--- src/rtl/alu_seq_pkg.sv ---
// Shared definitions for the multi-byte ALU sequencer: state encoding, flag bit positions
// and default hold time.
package alu_seq_pkg;

  typedef enum logic [1:0] {
    StIdle   = 2'd0,
    StDrive  = 2'd1,
    StSample = 2'd2,
    StFinish = 2'd3
  } state_e;

  localparam int unsigned FLAG_Z = 0;
  localparam int unsigned FLAG_C = 1;
  localparam int unsigned FLAG_S = 2;
  localparam int unsigned FLAG_V = 3;

  localparam int unsigned WAIT_DEFAULT = 3;
  localparam int unsigned CNT_W        = 4;

endpackage

--- src/rtl/alu_seq_flags.sv ---
// Per-operation flag accumulation: running zero, chained carry, MSB sign/overflow capture,
// and the committed whole-word flags register.
module alu_seq_flags
  import alu_seq_pkg::*;
(
  input  logic       clk,
  input  logic       n_rst,
  input  logic       clear_i,
  input  logic       carry_in_i,
  input  logic       step_i,
  input  logic       msb_step_i,
  input  logic       commit_i,
  input  logic [3:0] alu_flags_i,
  output logic       carry_o,
  output logic [3:0] flags_o
);

  logic       zero_q, zero_d;
  logic       carry_q, carry_d;
  logic       sign_q, sign_d;
  logic       ovf_q, ovf_d;
  logic [3:0] flags_q, flags_d;

  always_comb begin
    zero_d  = zero_q;
    carry_d = carry_q;
    sign_d  = sign_q;
    ovf_d   = ovf_q;
    flags_d = flags_q;
    if (clear_i) begin
      // The chained carry starts as the caller's carry so the first step needs no special case.
      zero_d  = 1'b1;
      carry_d = carry_in_i;
      sign_d  = 1'b0;
      ovf_d   = 1'b0;
    end else if (step_i) begin
      zero_d  = zero_q & alu_flags_i[FLAG_Z];
      carry_d = alu_flags_i[FLAG_C];
      if (msb_step_i) begin
        sign_d = alu_flags_i[FLAG_S];
        ovf_d  = alu_flags_i[FLAG_V];
      end
    end
    if (commit_i) begin
      flags_d[FLAG_Z] = zero_d;
      flags_d[FLAG_C] = carry_d;
      flags_d[FLAG_S] = sign_d;
      flags_d[FLAG_V] = ovf_d;
    end
  end

  always_ff @(posedge clk or negedge n_rst) begin
    if (!n_rst) begin
      zero_q  <= 1'b1;
      carry_q <= 1'b0;
      sign_q  <= 1'b0;
      ovf_q   <= 1'b0;
      flags_q <= '0;
    end else begin
      zero_q  <= zero_d;
      carry_q <= carry_d;
      sign_q  <= sign_d;
      ovf_q   <= ovf_d;
      flags_q <= flags_d;
    end
  end

  assign carry_o = carry_q;
  assign flags_o = flags_q;

endmodule

--- src/rtl/alu_seq.sv ---
// Multi-byte sequencer for the 8-bit ALU: latches wide operands, steps one byte at a time
// with a fixed hold time, chains carry and assembles result and merged flags.
module alu_seq
  import alu_seq_pkg::*;
#(
  parameter int unsigned MAXB = 4,
  parameter int unsigned WAIT = WAIT_DEFAULT
) (
  input  logic              clk,
  input  logic              n_rst,
  input  logic              start,
  input  logic [3:0]        op,
  input  logic              invert,
  input  logic              carry_in,
  input  logic              msb_first,
  input  logic [1:0]        nbytes,
  input  logic [8*MAXB-1:0] a,
  input  logic [8*MAXB-1:0] b,
  input  logic              abort,
  output logic [7:0]        alu_a,
  output logic [7:0]        alu_b,
  output logic [3:0]        alu_op,
  output logic              alu_invert,
  output logic              alu_carry,
  output logic              alu_n_oe,
  input  logic [7:0]        alu_result,
  input  logic [3:0]        alu_flags,
  output logic              busy,
  output logic              done,
  output logic [8*MAXB-1:0] result,
  output logic [3:0]        flags
);

  localparam int unsigned W = 8 * MAXB;

  state_e            state_q, state_d;
  logic [3:0]        op_q, op_d;
  logic              inv_q, inv_d;
  logic              msb_q, msb_d;
  logic [1:0]        nb_q, nb_d;
  logic [1:0]        idx_q, idx_d;
  logic [CNT_W-1:0]  cnt_q, cnt_d;
  logic [W-1:0]      a_q, a_d, b_q, b_d;
  logic [W-1:0]      shadow_q, shadow_d;
  logic [W-1:0]      result_q, result_d;

  logic              accept, last_step, wait_done, in_step, commit, carry_chain;
  logic [1:0]        nb_clamp;
  logic [7:0]        byte_a, byte_b;

  assign accept    = (state_q == StIdle) && start;
  assign nb_clamp  = (32'(nbytes) >= MAXB) ? 2'(MAXB - 1) : nbytes;
  assign last_step = msb_q ? (idx_q == 2'd0) : (idx_q == nb_q);
  assign wait_done = (cnt_q == CNT_W'(WAIT - 1));
  assign in_step   = (state_q == StDrive) || (state_q == StSample);
  assign commit    = (state_q == StSample) && last_step && !abort;

  always_ff @(posedge clk or negedge n_rst) begin
    if (!n_rst) state_q <= StIdle;
    else        state_q <= state_d;
  end

  always_comb begin
    state_d = state_q;
    unique case (state_q)
      StIdle:   if (start) state_d = StDrive;
      StDrive: begin
        if (abort)          state_d = StIdle;
        else if (wait_done) state_d = StSample;
      end
      StSample: begin
        if (abort)          state_d = StIdle;
        else if (last_step) state_d = StFinish;
        else                state_d = StDrive;
      end
      StFinish: state_d = StIdle;
      default:  state_d = StIdle;
    endcase
  end

  always_comb begin
    byte_a = '0;
    byte_b = '0;
    for (int unsigned i = 0; i < MAXB; i++) begin
      if (idx_q == 2'(i)) begin
        byte_a = a_q[8*i +: 8];
        byte_b = b_q[8*i +: 8];
      end
    end
  end

  always_comb begin
    op_d     = op_q;
    inv_d    = inv_q;
    msb_d    = msb_q;
    nb_d     = nb_q;
    idx_d    = idx_q;
    cnt_d    = cnt_q;
    a_d      = a_q;
    b_d      = b_q;
    shadow_d = shadow_q;
    result_d = result_q;
    if (accept) begin
      op_d     = op;
      inv_d    = invert;
      msb_d    = msb_first;
      nb_d     = nb_clamp;
      idx_d    = msb_first ? nb_clamp : 2'd0;
      cnt_d    = '0;
      a_d      = a;
      b_d      = b;
      shadow_d = '0;
    end else if (state_q == StDrive) begin
      cnt_d = cnt_q + 1'b1;
    end else if (state_q == StSample) begin
      // Partial bytes live in the shadow; the visible result only changes on commit.
      for (int unsigned i = 0; i < MAXB; i++) begin
        if (idx_q == 2'(i)) shadow_d[8*i +: 8] = alu_result;
      end
      cnt_d = '0;
      if (!last_step) idx_d = msb_q ? idx_q - 2'd1 : idx_q + 2'd1;
    end
    if (commit) result_d = shadow_d;
  end

  always_ff @(posedge clk or negedge n_rst) begin
    if (!n_rst) begin
      op_q     <= '0;
      inv_q    <= 1'b0;
      msb_q    <= 1'b0;
      nb_q     <= '0;
      idx_q    <= '0;
      cnt_q    <= '0;
      a_q      <= '0;
      b_q      <= '0;
      shadow_q <= '0;
      result_q <= '0;
    end else begin
      op_q     <= op_d;
      inv_q    <= inv_d;
      msb_q    <= msb_d;
      nb_q     <= nb_d;
      idx_q    <= idx_d;
      cnt_q    <= cnt_d;
      a_q      <= a_d;
      b_q      <= b_d;
      shadow_q <= shadow_d;
      result_q <= result_d;
    end
  end

  alu_seq_flags u_flags (
    .clk        (clk),
    .n_rst      (n_rst),
    .clear_i    (accept),
    .carry_in_i (carry_in),
    .step_i     (state_q == StSample),
    .msb_step_i (idx_q == nb_q),
    .commit_i   (commit),
    .alu_flags_i(alu_flags),
    .carry_o    (carry_chain),
    .flags_o    (flags)
  );

  always_comb begin
    busy       = in_step;
    done       = (state_q == StFinish);
    alu_n_oe   = !in_step;
    alu_a      = in_step ? byte_a : 8'h00;
    alu_b      = in_step ? byte_b : 8'h00;
    alu_op     = in_step ? op_q : 4'h0;
    alu_invert = in_step && inv_q;
    alu_carry  = in_step && carry_chain;
  end

  assign result = result_q;

endmodule
--- config.mk ---
export PLATFORM = ihp-sg13g2
export DESIGN_NAME = alu_seq
export DESIGN_NICKNAME = d
export VERILOG_FILES = /design/src/rtl/alu_seq_pkg.sv /design/src/rtl/alu_seq_flags.sv /design/src/rtl/alu_seq.sv
export SDC_FILE = /design/constraint.sdc
export NUM_CORES = 1
export LEC_CHECK = 0
export BUFFER_PORTS_ARGS = -buffer_cell sg13g2_buf_1
export CAP_MARGIN = 10
export CORE_MARGIN = 25
export CORE_UTILIZATION = 30
export DETAILED_ROUTE_END_ITERATION = 10
export GPL_ROUTABILITY_DRIVEN = 0
export PLACE_DENSITY = 0.57
export SETUP_SLACK_MARGIN = 0.4
export SLEW_MARGIN = 20
export SYNTH_ARGS = -nofsm -noshare
export SYNTH_HDL_FRONTEND = slang
export SYNTH_HIERARCHICAL = 1
export SYNTH_SLANG_ARGS = --single-unit
--- constraint.sdc ---
create_clock -name clk -period 1.6 [get_ports clk]
set_input_delay 0.08 -clock clk [delete_from_list [all_inputs] [get_ports clk]]
set_output_delay 0.08 -clock clk [all_outputs]
set_load 0.02 [all_outputs]
==> flow_summary.toml, run 1 <==
[run]
cap_violations = 0

[synthesis]
syn_area_mm2 = 0.0124
syn_avg_cell_area_um2 = 23.7
synth.distinct_cells = 32
synth_top_cell_by_area = "dfrbpq_1"
synth_top_area_share_pct = 60.2
synth_area_leaders = "dfrbpq_1, mux2_1, nand2_1, mux4_1, and2_1"
synthTopCellsByCount = "dfrbpq_1, mux2_1, nand2_1"
ys_seq_area_share_pct = 60.2
ys.flop_type = "dfrbpq_1"
synth_cells = 522
yosysMostFrequentCell = "dfrbpq_1"
ys_ff_latch = 152
yosysWarnings = 4
synth_nets = 611

[clock_network]
insertion_delay_ns = 0.37
cts_made_buffers = 49
cts_max_level = 5
clock_path_buffers = 3
cts_tree = "done"
cts_root_buffer = "buf_8"
path_clk_slew_ns = 0.03
cts_sinks = 152

[timing]
setup_viol = 0
fin_tns_setup_ns = 0
hold_viol_final = 0
slew_violations = 0
rsz0062_at_grt = "yes"
fmax_mhz = 799
finalCritPeriodShare_pct = 78.2
finalClockSkew_ns = 0.00578
finalCriticalPeriod_ns = 1.25
timing.final.ws_setup_ns = 0.349
slew_headroom_pct = 89.3
fanout_violations = 1
tightest_slew_ns = 0.269

[die]
nWellTaps = 0
die_w_um = 253
die_h_um = 253
initial_utilization_pct = 30.5
rows = 53
ios = 150
core_area_mm2 = 0.0406
die-area_mm2 = 0.0641

[worst_setup_path]
critPathCaptureType = "flip-flop"
worst_ep_arrival_time_ns = 1.50
critical_path_class = "reg2reg"
start_kind = "flip-flop"
path_cells = "nor2b_2, and2_1, a221oi_1, nor3_2, buf_2, buf_8, buf_1, mux2_1"
cp_data_required_time_ns = 1.85
crit_slowest_cell = "dfrbpq_2"
critPathMaxFanout = 7
crit_family = "simple AND/OR/NAND/NOR gates"
max_stage_delay_ns = 0.26
path_buf_inv = 3

[detailed_routing]
wl_metal3_um = 12200
wire_per_inst_um = 30.8
drtAntennaViolNets = 0
wl_metal4_um = 245
via_per_inst = 5.55
drtIter0Drc = 154
drc = 0
metal2_length_um = 14800
totalWireLength_um = 27200
vias = 4908
dr.pass1.iters = 4

[layout]
stdcell_area_mm2 = 0.0175
n_antenna_cell = 0
drive_above_1_share_pct = 16.3
layout.nets = 967
syn2layout_area_growth_pct = 41.3
fillers = 2323
ff_latch_area_mm2 = 0.00745
multi_input_area_mm2 = 0.00432

[outcome]
failed_checks = "max-fanout violations"
outcome = "finished, violations left"

[pwr]
leakage_uw = 1.61
power_density_mw_per_mm2 = 896
vdd_drop_max_v = 0.0149

[global_route]
antenna_found_initial = 0
grt_max_degree = 17
grt.overflow.total = 0
grt_pass1_vias = 5476
grt_pass1_wl_um = 40900
track_usage_pct = 5.60

[placement]
pre_cts_slack_ns = 0.198
hpwl_um = 19800
postPlaceCellArea_mm2 = 0.0135
numPortBuffers = 149

[min_path]
hold_path.class = "in2reg"
-- repair_timing --
item	CTS	global route
setup endpoints to repair	119	128
gates resized for setup	84	35
hold buffers	85	0
hold endpoints to repair	108	0
pin swaps	22	5
setup buffers	20	13
-- metal layers --
metal | part of all wire, % | up-vias | GRT usage, %
Metal1 | - | 2659 | -
Metal2 | 54 | 2203 | 13.7
Metal3 | 45 | 46 | 9.14
Metal4 | 0.90 | 0 | 0
Metal5 | 0 | - | 0
-- cell usage in the layout (no fill, tap or decap), drive strengths merged --
cell type	n
a221oi	1
a21o	3
and3	1
nand2b	3
a22oi	7
xnor2	1
nand3	11
nor2	7
nor2b	12
mux4	16
a21oi	8
nand2	86
dfrbpq	152
inv	25
nand3b	1
xor2	1
nor3	4
nor4	2
buf	301
mux2	108
o21ai	17
or2	5
and2	27
dlygate4sd3	85
-- registers in the layout, indices dropped and copies added (netlist names), 2 cells and up --
register         cells
shadow_q            32
op_q                 4
state_q              2
a_q                 32
b_q                 32
cnt_q                4
idx_q                2
u_flags/flags_o      4
nb_q                 2
result              32
-- stage by stage --
| stage | instances | power, µW | util (%) | hold slack, ns |
|---|---|---|---|---|
| floorplan | 522 | 9490 | - | 0.176 |
| global placement | 709 | 10300 | 33.3 | 0.267 |
| detailed placement | 709 | 10300 | 33.3 | 0.267 |
| CTS | 871 | 15600 | 42.4 | 0.00263 |
| global route | 884 | 16300 | 43.1 | 0.00974 |
| finish | 884 | 15700 | 43.1 | 0.0185 |
-- layout make-up --
type                            count  area share [%]
Sequential cell                   152            42.6
Timing Repair Buffer              337            23.2
Clock inverter                      8           0.249
Inverter                           17           0.633
Multi-Input combinational cell    321            24.7
Clock buffer                       49            8.60
-- path summary, 6_finish.rpt --
kind / from / endpoint / slack [ns] / depth (start not counted)
min in group asynchronous: n_rst / shadow_q[26] / 0.19 / 2
worst min register to register: shadow_q[8] / shadow_q[8] / 0.30 / 2
worst max-delay path: idx_q[1] / result[17] / 0.35 / 8
worst max register to register: idx_q[1] / result[17] / 0.35 / 8
max in group asynchronous: n_rst / result[5] / 1.00 / 3
worst min-delay path: alu_flags[1] / u_flags/carry_o / 0.02 / 3
-- worst reg2reg max path, stage delays in order (launching register included) --
cell and delay (ns):
dfrbpq_2 0.26, nor2b_2 0.15, and2_1 0.10, a221oi_1 0.08, nor3_2 0.09, buf_2 0.11
buf_8 0.09, buf_1 0.09, mux2_1 0.17
-- cells by family after synthesis --
kind of cell / Yosys count / synth area share [%]
muxes: 124 / 20.8
xor gates and xnor gates: 2 / 0.235
AOI/OAI and AO/OA: 36 / 2.87
DFF: 152 / 60.2
buffers and inverters: 49 / 5.38
and+or+nand+nor: 159 / 10.6
-- report_power, final --
group | switching (µW) | internal [µW]
Clock | 1310 | 2980
Combinational | 1630 | 2630
Sequential | 438 | 6690
Total | 3370 | 12300
Power figures use the tool's default switching activity.
==> run 2, diff against run 1 <==
Settings changed: ABC_AREA set to 1.
Clock period 1.6 ns to 1.25 ns, I/O delays scaled along.
==> flow_summary.toml, run 2 <==
[outcome]
outcome = "finished, violations left"
failed_checks = "max-fanout violations, negative setup slack"

[worst_setup_path]
crit_slowest_cell = "dfrbpq_2"
worstReg2RegStart = "idx_q[0]"
cp_data_required_time_ns = 1.49
worst_ep_arrival_time_ns = 1.58
critical_path_class = "reg2reg"
start_kind = "flip-flop"
reg2reg_slack_ns = -0.08
critPathCaptureType = "flip-flop"
reg2reg_depth = 10
critPathMaxFanout = 6
max_stage_delay_ns = 0.23
reg2reg_to = "result[12]"
path_cells = "buf_1, xnor2_1, nand3_1, nand2_1, nand2_2, buf_4, buf_8, buf_2, nor2_1, a21oi_1"

[die]
initial_utilization_pct = 30.9
rows = 52
die_h_um = 252
die_w_um = 252
ios = 150
nWellTaps = 0
die-area_mm2 = 0.0634
core_area_mm2 = 0.0395

[detailed_routing]
drtIter0Drc = 208
totalWireLength_um = 32300
drc = 0
via_per_inst = 5.60
vias = 5884
dr.pass1.iters = 4
wire_per_inst_um = 30.8
drtAntennaViolNets = 0

[timing]
slew_violations = 0
tightest_slew_ns = 0.253
rsz0062_at_grt = "yes"
finalCritPeriodShare_pct = 107
timing.final.ws_setup_ns = -0.0825
finalCriticalPeriod_ns = 1.33
hold_viol_final = 0
fmax_mhz = 750
fanout_violations = 1
hold_ws_ns = 0.0796
slew_headroom_pct = 89.9
setup_viol = 26
finalClockSkew_ns = 0.00409

[placement]
numPortBuffers = 149
hpwl_um = 21600
postPlaceCellArea_mm2 = 0.0141
dp.cells = 819

[synthesis]
ys_seq_area_share_pct = 61.0
yosysMostFrequentCell = "dfrbpq_1"
synth_area_leaders = "dfrbpq_1, mux2_1, a21oi_1, nand2_1, nor2_1"
synthTopCellsByCount = "dfrbpq_1, a21oi_1, nand2_1"
synth_cells = 617
syn_avg_cell_area_um2 = 19.8
ys_ff_latch = 152
synth.distinct_cells = 25
syn_area_mm2 = 0.0122
yosysWarnings = 4
ys.flop_type = "dfrbpq_1"
synth_top_cell_by_area = "dfrbpq_1"
synth_top_area_share_pct = 61.0
synth_nets = 706

[layout]
n_antenna_cell = 0
final_common_cell = "buf_1"
drive_above_1_share_pct = 34.1
layout.nets = 1133
stdcell_area_mm2 = 0.0202
fillers = 2052
fin_cells = 1050
syn2layout_area_growth_pct = 65.2
final_cell_mix = "buf_1, dfrbpq_1, buf_8"

[min_path]
hold_path.class = "in2async"

[clock_network]
path_clk_slew_ns = 0.03
insertion_delay_ns = 0.37
cts_sinks = 152
cts_max_level = 5
cts_made_buffers = 49
cts_root_buffer = "buf_8"
clock_path_buffers = 3
cts_tree = "done"

[run]
cap_violations = 0

[global_route]
grt_pass1_vias = 6385
grt.overflow.total = 0
antenna_found_initial = 0
grt_max_degree = 17
track_usage_pct = 6.55
grt_pass1_wl_um = 46700

[pwr]
total_power_uw = 24600
vdd_drop_max_v = 0.0187
power_density_mw_per_mm2 = 1220
leakage_uw = 1.45
-- run 2: logic make-up (layout without fill, tap and decap cells) --
kind of cell / after synthesis / after routing / synth area share, %
multiplexers: 70 / 70 / 10.4
buffers and inverters: 92 / 525 / 6.27
flip-flops: 152 / 152 / 61.0
XOR/XNOR: 2 / 2 / 0.238
AND/OR/NAND/NOR: 183 / 183 / 12.8
AO/OA/AOI/OAI: 118 / 118 / 9.33
-- run 2: critical path: cells and delay by family (launching register included) --
kind | cells | cell delay, ns
simple gates | 4 | 0.40
flops | 1 | 0.23
xor+xnor | 1 | 0.15
compound gates | 1 | 0.04
buf+inv | 4 | 0.41
-- run 2: repair_timing --
| action | CTS | global route |
|---|---|---|
| hold buffers | 87 | 0 |
| setup buffers | 57 | 30 |
| endpoints found under the setup margin | 174 | 177 |
| pin swaps | 33 | 61 |
| gates resized for setup | 187 | 122 |
| hold endpoints to repair | 115 | 0 |
-- run 2: worst max path at each step --
| stage | start | to | slack [ns] |
|---|---|---|---|
| after floorplan | idx_q[1] | u_flags/flags_o[2] | 0.25 |
| after global placement | idx_q[0] | result[22] | 0.09 |
| after detailed placement | idx_q[0] | result[1] | -0.03 |
| after CTS | idx_q[0] | alu_a[6] | 0.005 |
| after global routing | idx_q[0] | result[2] | -0.16 |
| final | idx_q[0] | result[12] | -0.08 |
-- run 2: report_power, final --
| group | internal, µW | switching (µW) |
|---|---|---|
| clock network | 3810 | 1700 |
| registers | 9400 | 685 |
| logic | 5190 | 3860 |
| total | 18400 | 6250 |
-- run 2: layout make-up --
class / count / area (µm²) / area share [%]
Clock buffer: 49 / 1500 / 7.46
Clock inverter: 8 / 43.5 / 0.216
Multi-Input combinational cell: 373 / 4540 / 22.5
Inverter: 62 / 434 / 2.15
Sequential cell: 152 / 7450 / 37.0
Timing Repair Buffer: 406 / 6190 / 30.7
-- run 2: per-layer routing --
layer   wire, µm  global-route usage (%)  part of all wire (%)  vias to the layer above
Metal1         -                       -                     -                     3051
Metal2     17300                    15.7                    54                     2754
Metal3     14600                    10.9                    45                       79
Metal4       447                       0                   1.4                        0
Metal5         0                       0                     0                        -
-- run 2: per-stage QoR --
stage	TNS, ns	worst slack [ns]	utilization, %
floorplan	0	0.255	-
global placement	0	0.0858	35.5
detailed placement	-0.0259	-0.0259	35.6
CTS	0	0.00501	48.0
global route	-4.66	-0.162	51.0
finish	-1.31	-0.0825	51.0
==> run 3, diff against run 2 <==
Settings changed: SYNTH_HIERARCHICAL 1 to not set.
==> flow_summary.toml, run 3 <==
[outcome]
outcome = "finished, violations left"
failed_checks = "max-fanout violations, negative setup slack"

[synthesis]
synth_top_cell_by_area = "dfrbpq_1"
synth_area_leaders = "dfrbpq_1, mux2_1, nand2_1, nand3_1, o21ai_1"
synth.distinct_cells = 25
synth_top_area_share_pct = 61.8
synthTopCellsByCount = "dfrbpq_1, nand2_1, mux2_1"
ys.flop_type = "dfrbpq_1"
ys_seq_area_share_pct = 61.8
yosysMostFrequentCell = "dfrbpq_1"
synth_cells = 621
syn_area_mm2 = 0.0121
synth_nets = 710
syn_avg_cell_area_um2 = 19.4
yosysWarnings = 1
ys_ff_latch = 152

[worst_setup_path]
path_buf_inv = 7
worstReg2RegStart = "state_q[1]"
crit_slowest_cell = "dfrbpq_2"
start_kind = "flip-flop"
reg2reg_slack_ns = -0.05
worst_ep_arrival_time_ns = 1.54
max_stage_delay_ns = 0.20
critPathCaptureType = "flip-flop"
cp_common_cell = "buf_1"
crit_family = "buffers and inverters"
path_cells = "inv_4, nor2_2, buf_1, buf_1, buf_1, buf_2, buf_8, nand2_2, buf_8, nand2b_1, nand3_1, o21ai_1"
critPathMaxFanout = 4
reg2reg_to = "result[0]"
reg2reg_depth = 12
critical_path_class = "reg2reg"
cp_data_required_time_ns = 1.49

[clock_network]
path_clk_slew_ns = 0.03
cts_max_level = 5
cts_tree = "done"
insertion_delay_ns = 0.37
cts_sinks = 152
cts_root_buffer = "buf_8"
clock_path_buffers = 3
cts_made_buffers = 49

[layout]
ff_latch_area_mm2 = 0.00745
syn2layout_area_growth_pct = 59.8
drive_above_1_share_pct = 25.5
final_common_cell = "buf_1"
final_cell_mix = "buf_1, dfrbpq_1, buf_8"
layout.nets = 1104
fillers = 2145
multi_input_area_mm2 = 0.00421
n_antenna_cell = 0

[timing]
rsz0062_at_grt = "yes"
fin_tns_setup_ns = -0.244
finalClockSkew_ns = 0.00735
slew_violations = 0
hold_viol_final = 0
timing.final.ws_setup_ns = -0.0486
tightest_slew_ns = 0.373
fanout_violations = 1
fmax_mhz = 770
setup_viol = 11
finalCritPeriodShare_pct = 104
slew_headroom_pct = 85.1
finalCriticalPeriod_ns = 1.30

[detailed_routing]
totalWireLength_um = 30100
routed.top_layer = "Metal5"
drc = 0
metal2_length_um = 17600
wl_metal4_um = 535
drtAntennaViolNets = 0
wl_metal3_um = 12000
via_per_inst = 5.49
vias = 5614
dr.pass1.iters = 4
drtIter0Drc = 253
wire_per_inst_um = 29.5

[run]
cap_violations = 0

[die]
core_area_mm2 = 0.0392
die_h_um = 250
die_w_um = 250
die-area_mm2 = 0.0627
ios = 150
initial_utilization_pct = 30.7
rows = 52
nWellTaps = 0

[global_route]
grt_pass1_wl_um = 44000
antenna_found_initial = 0
track_usage_pct = 6.26
grt_pass1_vias = 6060
grt.overflow.total = 0
grt_max_degree = 17

[pwr]
vdd_drop_max_v = 0.0247
power_density_mw_per_mm2 = 1240
total_power_uw = 23800
leakage_uw = 1.45

[min_path]
hold_end = "shadow_q[17]"
hold_path.class = "in2reg"
hp-start = "alu_result[1]"
hold_depth = 5

[placement]
hpwl_um = 21100
pre_cts_slack_ns = 0.0122
numPortBuffers = 149
run 3: cell count changes in the layout (fill, tap and decap cells not counted), sizes merged, moves of 8 or more:
cell         before  now
nor2             64   17
nor3              9    1
dlygate4sd3      87   79
o21ai             5   39
buf             368  343
nand3            13   42
nand2            80   98
nand2b            5   37
a21oi            81   23
run 3: worst max-delay path by stage:
stage / from / slack (ns) / to / cells past startpoint
after detailed placement: idx_q[0] / 0.01 / result[1] / 8
after floorplan: idx_q[0] / 0.27 / result[16] / 8
after global placement: idx_q[0] / 0.03 / result[2] / 7
after global routing: idx_q[1] / -0.12 / result[30] / 10
final: state_q[1] / -0.05 / result[0] / 12
after CTS: state_q[1] / 0.006 / alu_a[2] / 9
run 3: report_power, final:
group          switching, µW  internal [µW]
Combinational           3450           4920
Sequential               636           9270
Clock                   1700           3830
Total                   5790          18000
run 3: layout make-up:
cell class,instances,share of cell area [%]
Sequential cell,152,38.7
Clock inverter,8,0.226
Inverter,68,2.44
Timing Repair Buffer,371,29.0
Clock buffer,51,7.88
Multi-Input combinational cell,373,21.8
run 3: repair_timing:
action                                  CTS  global route
hold endpoints to repair                 80             0
setup buffers                            34            21
gates resized for setup                 178            86
endpoints found under the setup margin  173           179
hold buffers                             79             0
pin swaps                                44            42
run 3: through the flow:
step	area (µm²)	std cells	util, %	hold WS [ns]
3_5_place_dp	13900	830	35.3	0.253
4_1_cts	18300	1002	46.7	0.0242
5_1_grt	19300	1023	49.1	0.0434
6_report	19300	1023	49.1	0.0506
2_1_floorplan	12300	621	-	0.160
3_3_place_gp	13900	829	35.3	0.252
run 3: worst min-delay path, cell delays in order:
cell	delay, ns
buf_1	0.05
inv_1	0.11
nand2_2	0.07
nand3_1	0.05
inv_1	0.03
run 3: cell families (layout without fill, tap and decap cells):
| kind of cell | after synthesis | after routing | share of synthesized area, % |
|---|---|---|---|
| buffers and inverters | 96 | 498 | 5.51 |
| flip-flops | 152 | 152 | 61.8 |
| AO/OA/AOI/OAI | 94 | 94 | 7.55 |
| XOR/XNOR | 2 | 2 | 0.241 |
| AND/OR/NAND/NOR | 207 | 207 | 14.4 |
| multiplexers | 70 | 70 | 10.5 |
run 3: metal layers:
metal	vias to the layer above	GRT usage (%)
Metal1	2988	-
Metal2	2548	16.5
Metal3	76	9.25
Metal4	2	0.0903
Metal5	-	0
